==> src/rtl/cmos_pattern_gen_if.sv <==
// Parallel CMOS camera video bus: frame sync, line-valid strobe and data beat.
// The generator drives it through the master modport; a sink uses the slave modport.
interface cmos_pattern_gen_if #(
    parameter int DATA_WIDTH = 8
);
    logic                  cmos_vsync;
    logic                  cmos_href;
    logic [DATA_WIDTH-1:0] cmos_data;

    modport master (output cmos_vsync, output cmos_href, output cmos_data);
    modport slave  (input  cmos_vsync, input  cmos_href, input  cmos_data);
endinterface

==> src/rtl/cmos_pattern_gen.sv <==
// CMOS sensor timing/pattern generator (ramp, checker, constant, optional LFSR noise).
// Define CMOS_PATTERN_NOISE_EN to compile in the noise pattern; otherwise mode 3 gives the ramp.
module cmos_pattern_gen #(
    parameter int   DATA_WIDTH  = 8,
    parameter int   IMG_HDISP   = 640,
    parameter int   BPP         = 2,
    parameter int   IMG_VDISP   = 480,
    parameter int   H_BLANK     = 160,
    parameter int   VSYNC_LINES = 3,
    parameter int   V_BACK      = 17,
    parameter int   V_FRONT     = 10,
    parameter logic VSYNC_VALID = 1'b1
) (
    input  logic                  clk,
    input  logic                  rst_n,
    input  logic                  enable,
    input  logic [1:0]            pattern_mode,
    input  logic [DATA_WIDTH-1:0] const_value,
    cmos_pattern_gen_if.master    video,
    output logic [15:0]           frame_cnt
);
    localparam int H_ACT   = IMG_HDISP * BPP;
    localparam int H_TOTAL = H_ACT + H_BLANK;
    localparam int HW      = (H_TOTAL > 1) ? $clog2(H_TOTAL) : 1;
    localparam int L_MAX_A = (VSYNC_LINES > V_BACK) ? VSYNC_LINES : V_BACK;
    localparam int L_MAX_B = (IMG_VDISP > V_FRONT) ? IMG_VDISP : V_FRONT;
    localparam int L_MAX   = (L_MAX_A > L_MAX_B) ? L_MAX_A : L_MAX_B;
    localparam int LW      = (L_MAX > 1) ? $clog2(L_MAX) : 1;

    localparam logic [HW-1:0] H_LAST   = HW'(H_TOTAL - 1);
    localparam logic [HW-1:0] H_ACT_W  = HW'(H_ACT);
    localparam logic [LW-1:0] VS_LAST  = LW'(VSYNC_LINES - 1);
    localparam logic [LW-1:0] VB_LAST  = LW'(V_BACK - 1);
    localparam logic [LW-1:0] VA_LAST  = LW'(IMG_VDISP - 1);
    localparam logic [LW-1:0] VF_LAST  = LW'(V_FRONT - 1);

    typedef enum logic [2:0] {IDLE, VSYNC, VBACK, ACTIVE, VFRONT} state_t;

    state_t                state_reg, state_next;
    logic [HW-1:0]         h_reg, h_next;
    logic [LW-1:0]         line_reg, line_next;
    logic [LW-1:0]         line_last;
    logic                  frame_done;
    logic                  vsync_entry;
    logic                  href_next;
    logic                  chk_next;
    logic [DATA_WIDTH-1:0] ramp_next;
    logic [DATA_WIDTH-1:0] data_next;
    logic [1:0]            mode_reg;
    logic [DATA_WIDTH-1:0] const_reg;

`ifdef CMOS_PATTERN_NOISE_EN
    localparam logic [15:0] LFSR_SEED = 16'hACE1;
    logic [15:0] lfsr_reg, lfsr_next;
`endif

    // Line/state sequencing: every non-idle state runs whole lines of H_TOTAL cycles.
    always_comb begin
        state_next = state_reg;
        h_next     = h_reg;
        line_next  = line_reg;
        frame_done = 1'b0;
        case (state_reg)
            VSYNC:   line_last = VS_LAST;
            VBACK:   line_last = VB_LAST;
            ACTIVE:  line_last = VA_LAST;
            VFRONT:  line_last = VF_LAST;
            default: line_last = '0;
        endcase
        if (state_reg == IDLE) begin
            h_next    = '0;
            line_next = '0;
            if (enable) state_next = VSYNC;
        end else if (h_reg != H_LAST) begin
            h_next = h_reg + 1'b1;
        end else begin
            h_next = '0;
            if (line_reg != line_last) begin
                line_next = line_reg + 1'b1;
            end else begin
                line_next = '0;
                case (state_reg)
                    VSYNC:   state_next = VBACK;
                    VBACK:   state_next = ACTIVE;
                    ACTIVE:  state_next = VFRONT;
                    default: begin
                        frame_done = 1'b1;
                        state_next = enable ? VSYNC : IDLE;
                    end
                endcase
            end
        end
    end

    // Outputs are derived from the next state/counters so they change together with them.
    always_comb begin
        vsync_entry = (state_next == VSYNC) && (state_reg != VSYNC);
        href_next   = (state_next == ACTIVE) && (h_next < H_ACT_W);
        chk_next    = (((32'(h_next) / 32'(BPP)) & 32'd8) != 32'd0) ^
                      ((32'(line_next) & 32'd8) != 32'd0);
        ramp_next   = DATA_WIDTH'(32'(h_next) + 32'(line_next));
        data_next   = '0;
        if (href_next) begin
            case (mode_reg)
                2'd1:    data_next = {DATA_WIDTH{chk_next}};
                2'd2:    data_next = const_reg;
`ifdef CMOS_PATTERN_NOISE_EN
                2'd3:    data_next = DATA_WIDTH'(lfsr_reg);
`endif
                default: data_next = ramp_next;
            endcase
        end
    end

    always_ff @(posedge clk or negedge rst_n) begin
        if (!rst_n) begin
            state_reg        <= IDLE;
            h_reg            <= '0;
            line_reg         <= '0;
            mode_reg         <= '0;
            const_reg        <= '0;
            frame_cnt        <= '0;
            video.cmos_vsync <= ~VSYNC_VALID;
            video.cmos_href  <= 1'b0;
            video.cmos_data  <= '0;
        end else begin
            state_reg <= state_next;
            h_reg     <= h_next;
            line_reg  <= line_next;
            if (vsync_entry) begin
                mode_reg  <= pattern_mode;
                const_reg <= const_value;
            end
            if (frame_done) frame_cnt <= frame_cnt + 16'd1;
            video.cmos_vsync <= (state_next == VSYNC) ? VSYNC_VALID : ~VSYNC_VALID;
            video.cmos_href  <= href_next;
            video.cmos_data  <= data_next;
        end
    end

`ifdef CMOS_PATTERN_NOISE_EN
    // Galois form of x^16+x^14+x^13+x^11+1, stepping once per emitted beat.
    always_comb begin
        lfsr_next = lfsr_reg;
        if (vsync_entry) lfsr_next = LFSR_SEED;
        else if (href_next) lfsr_next = lfsr_reg[0] ? ((lfsr_reg >> 1) ^ 16'hB400) : (lfsr_reg >> 1);
    end

    always_ff @(posedge clk or negedge rst_n) begin
        if (!rst_n) lfsr_reg <= LFSR_SEED;
        else        lfsr_reg <= lfsr_next;
    end
`endif
endmodule

==> src/flat_wrapper.sv <==
// flat-port wrapper written by rule: the top's interface ports become plain ports
module cmos_pattern_gen_flat 
#(
    parameter int   DATA_WIDTH  = 8,
    parameter int   IMG_HDISP   = 640,
    parameter int   BPP         = 2,
    parameter int   IMG_VDISP   = 480,
    parameter int   H_BLANK     = 160,
    parameter int   VSYNC_LINES = 3,
    parameter int   V_BACK      = 17,
    parameter int   V_FRONT     = 10,
    parameter logic VSYNC_VALID = 1'b1
)
  (clk, rst_n, enable, pattern_mode, const_value, frame_cnt, video_cmos_vsync, video_cmos_href, video_cmos_data);
  cmos_pattern_gen_if #(.DATA_WIDTH(DATA_WIDTH)) video_i ();
  input  logic clk;
  input  logic rst_n;
  input  logic enable;
  input  logic [1:0] pattern_mode;
  input  logic [DATA_WIDTH-1:0] const_value;
  output logic [15:0] frame_cnt;
  output wire logic [$bits(video_i.cmos_vsync)-1:0] video_cmos_vsync;
  output wire logic [$bits(video_i.cmos_href)-1:0] video_cmos_href;
  output wire logic [$bits(video_i.cmos_data)-1:0] video_cmos_data;
  assign video_cmos_vsync = video_i.cmos_vsync;
  assign video_cmos_href = video_i.cmos_href;
  assign video_cmos_data = video_i.cmos_data;
  cmos_pattern_gen #(.DATA_WIDTH(DATA_WIDTH), .IMG_HDISP(IMG_HDISP), .BPP(BPP), .IMG_VDISP(IMG_VDISP), .H_BLANK(H_BLANK), .VSYNC_LINES(VSYNC_LINES), .V_BACK(V_BACK), .V_FRONT(V_FRONT), .VSYNC_VALID(VSYNC_VALID)) u_core (.clk(clk), .rst_n(rst_n), .enable(enable), .pattern_mode(pattern_mode), .const_value(const_value), .video(video_i), .frame_cnt(frame_cnt));
endmodule
==> config.mk <==
export PLATFORM = asap7
export DESIGN_NAME = cmos_pattern_gen_flat
export DESIGN_NICKNAME = d
export VERILOG_FILES = /design/src/rtl/cmos_pattern_gen_if.sv /design/src/rtl/cmos_pattern_gen.sv /design/src/flat_wrapper.sv
export SDC_FILE = /design/constraint.sdc
export NUM_CORES = 1
export LEC_CHECK = 0
export BUFFER_PORTS_ARGS = -buffer_cell BUFx2_ASAP7_75t_R
export CORE_MARGIN = 2
export CORE_UTILIZATION = 30
export CORNER = WC
export CTS_CLUSTER_DIAMETER = 30
export DETAILED_ROUTE_END_ITERATION = 10
export PLACE_DENSITY = 0.56
export SLEW_MARGIN = 20
export SYNTH_ARGS = -nofsm -noshare
export SYNTH_HDL_FRONTEND = slang
export SYNTH_SLANG_ARGS = --single-unit
==> constraint.sdc <==
# times in ps, capacitances in fF
create_clock -name clk -period 905 [get_ports clk]
set_input_delay 90.5 -clock clk [delete_from_list [all_inputs] [get_ports clk]]
set_output_delay 90.5 -clock clk [all_outputs]
set_load 1 [all_outputs]
==> impl_metrics.json <==
{
  "die_h_microns": 17.3,
  "clkSlewWorstSetupHoldPaths_ps": 31,
  "vdd.ir_drop.worst_v": 0.000372,
  "synthCells": 367,
  "fin_worst_skew_ps": 6.51,
  "drt-total-wl_mm": 1.05,
  "wire_per_inst_microns": 1.86,
  "route.detailed.drc": 0,
  "synth.most_common_cell": "DFFASRHQNx1",
  "instances_no_fill": 561,
  "critPathMaxStageDelay_ps": 146,
  "maxCapViolations": 0,
  "slew_headroom_pct": 46.7,
  "post_cts_resized": 0,
  "dr_wl_m4_microns": 65,
  "numCtsBuffers": 9,
  "async_flop_share_pct": 100,
  "root_buffer": "BUFx4",
  "tns_ps": 0,
  "dp.cells": 545,
  "tightest_slew_ps": 171,
  "yosysWarnings": 1,
  "postCtsHoldBufs": 0,
  "grt_use_total_pct": 4.31,
  "ys.flop_type": "DFFASRHQNx1",
  "critPathKind": "register to register",
  "dr.pass1.iters": 3,
  "wl_m3_microns": 517,
  "fin_util_pct": 36.0,
  "cts_sinks": 59,
  "first_iter_violations": 73,
  "initial_utilization_pct": 31.0,
  "cts_tree": "built",
  "setup.worst_path.end_class": "register",
  "fmax_mhz": 1210,
  "nets": 474,
  "rsz0062_at_grt": "false",
  "drt-m2-wl_microns": 425,
  "largest_reg_flops": 16,
  "netlist_area_sq_um": 53.2,
  "cp-start-kind": "register",
  "post-cts-setup-buffers": 0,
  "grt_pass1_wl_mm": 1.67,
  "status": "complete, no violations",
  "cts_buffer_depth": 2,
  "portBuffers": 38,
  "core_area_sq_um": 171,
  "antenna_left": 0,
  "h-tree-depth": 3,
  "vias": 3520,
  "grt_pass1_vias": 3258,
  "p_leak_nw": 728,
  "die_area_sq_um": 300,
  "synth_top_area_share_pct": 42.1,
  "cp_num_buf_inv": 2,
  "num_rows": 48,
  "seq_area_frac_synth_pct": 42.1,
  "synth_top_cell_by_area": "DFFASRHQNx1",
  "worstPathCellList": "INVx6, OA211x2, OA221x2, OA211x2, AND2x4, OR3x2, INVx5, AOI211x1, AO33x2, OR3x1, OA211x2, XOR2x2, AO22x2",
  "holdCritPathClass": "primary input to async pin",
  "clk_latency_ps": 91,
  "worstPathArrival_ps": 887,
  "syn2layout_area_growth_pct": 16.0,
  "period_minus_slack_ps": 826,
  "fp.dieW_microns": 17.3,
  "path_max_fanout": 9,
  "crit_slowest_cell": "DFFASRHQNx1",
  "ys_ff_latch": 59,
  "synth_cell_types": 44,
  "grt_max_degree": 36,
  "postSynthAreaPerCell_sq_um": 0.145,
  "worstPathRequired_ps": 966,
  "critical-path-top-delay-family": "compound AO/OA/AOI/OAI gates",
  "hold_viol": 0,
  "finalSetupViolations": 0,
  "cp_common_cell": "OA211x2",
  "num_io_pins": 39,
  "overflow": 0,
  "synthTopCellsByArea": "DFFASRHQNx1 (42%), XNOR2x2 (10%), INVx1 (4.8%), AND2x2 (3.8%), AO21x1 (3.3%)",
  "power.density_mw_per_mm2": 1400,
  "hpwl_microns": 814,
  "synth_common_cells": "DFFASRHQNx1 (59), INVx1 (58), XNOR2x2 (33), AND2x2 (23)",
  "place.gp.congestion": 0.563,
  "drive_gt1_share_pct": 33.1,
  "drv_slew": 0,
  "viasPerCell": 6.27,
  "n_antenna_cell": 0,
  "period_share_pct": 91.2
}
[cell families (layout without fill, tap and decap cells)]
logic type / after synthesis / in the layout / share of synthesized area [%]
AO/OA/AOI/OAI: 68 / 68 / 16.1
AND/OR/NAND/NOR: 117 / 117 / 20.8
buffers and inverters: 82 / 122 / 8.88
flip-flops: 59 / 59 / 42.1
other: 1 / 59 / 0.0822
adder cells (fa/ha/maj): 4 / 4 / 1.12
XOR/XNOR: 36 / 36 / 10.9
[layout by cell type (no fill, tap or decap), drive strengths merged, types with 6 or more instances in the layout]
cell type | netlist | final
DFFASRHQN | 59 | 59
AO221 | 7 | 7
AND4 | 6 | 6
AND3 | 14 | 14
OA21 | 9 | 9
INV | 60 | 63
AO21 | 20 | 20
OAI21 | 8 | 8
AND2 | 24 | 24
NOR2 | 9 | 9
OR3 | 21 | 21
NAND2 | 14 | 14
BUF | 22 | 59
XNOR2 | 34 | 34
TIEHI | 1 | 59
OR4 | 13 | 13
[final cells by class]
cell class	instances	area, sq um
inverter	60	2.76
clock buffer	13	1.55
multi-input combinational	225	26.1
tap	96	2.80
fill	839	110
tie	59	2.58
clock inverter	3	0.233
sequential	59	22.4
timing repair buffer	46	3.37
[per-stage QoR]
stage | area, sq um | total power [mW] | worst slack, ps | hold WS, ps
floorplan | 55.7 | 0.0374 | 84.2 | 62.3
finish | 61.7 | 0.0861 | 79.3 | 22.5
CTS | 61.7 | 0.0872 | 83.2 | 22.6
detailed placement | 59.9 | 0.0394 | 89.3 | 103
global placement | 59.9 | 0.0394 | 98.7 | 103
global route | 61.7 | 0.0895 | 56.3 | 20.4
[path summary, 6_finish.rpt]
| check | startpoint | endpoint | slack [ps] | depth (start not counted) |
|---|---|---|---|---|
| setup / recovery | u_core.state_reg[1] | u_core.video.cmos_data[7] | 79 | 13 |
| hold / removal | rst_n | u_core.const_reg[6] | 22 | 1 |
| setup reg to reg | u_core.state_reg[1] | u_core.video.cmos_data[7] | 79 | 13 |
| hold reg to reg | u_core.const_reg[7] | u_core.const_reg[7] | 103 | 2 |
| max in group asynchronous | rst_n | u_core.mode_reg[1] | 711 | 2 |
| min in group clk | pattern_mode[1] | u_core.mode_reg[1] | 31 | 2 |
[metal layers]
layer | GRT usage [%] | part of all wire (%) | vias to the layer above
M1 | - | - | 1355
M2 | 9.47 | 41 | 1971
M3 | 8.61 | 49 | 163
M4 | 1.20 | 6.2 | 31
M5 | 1.73 | 3.6 | 0
M6 | 0 | 0 | 0
M7 | 0 | 0 | -
[power by group]
group,switching (mW),leakage [nW],internal [mW],total (mW)
Sequential,0,114,0.0344,0.0346
Clock,0.0224,30.2,0.0253,0.0477
Combinational,0.00270,584,0.000597,0.00388
Power figures use the tool's default switching activity.
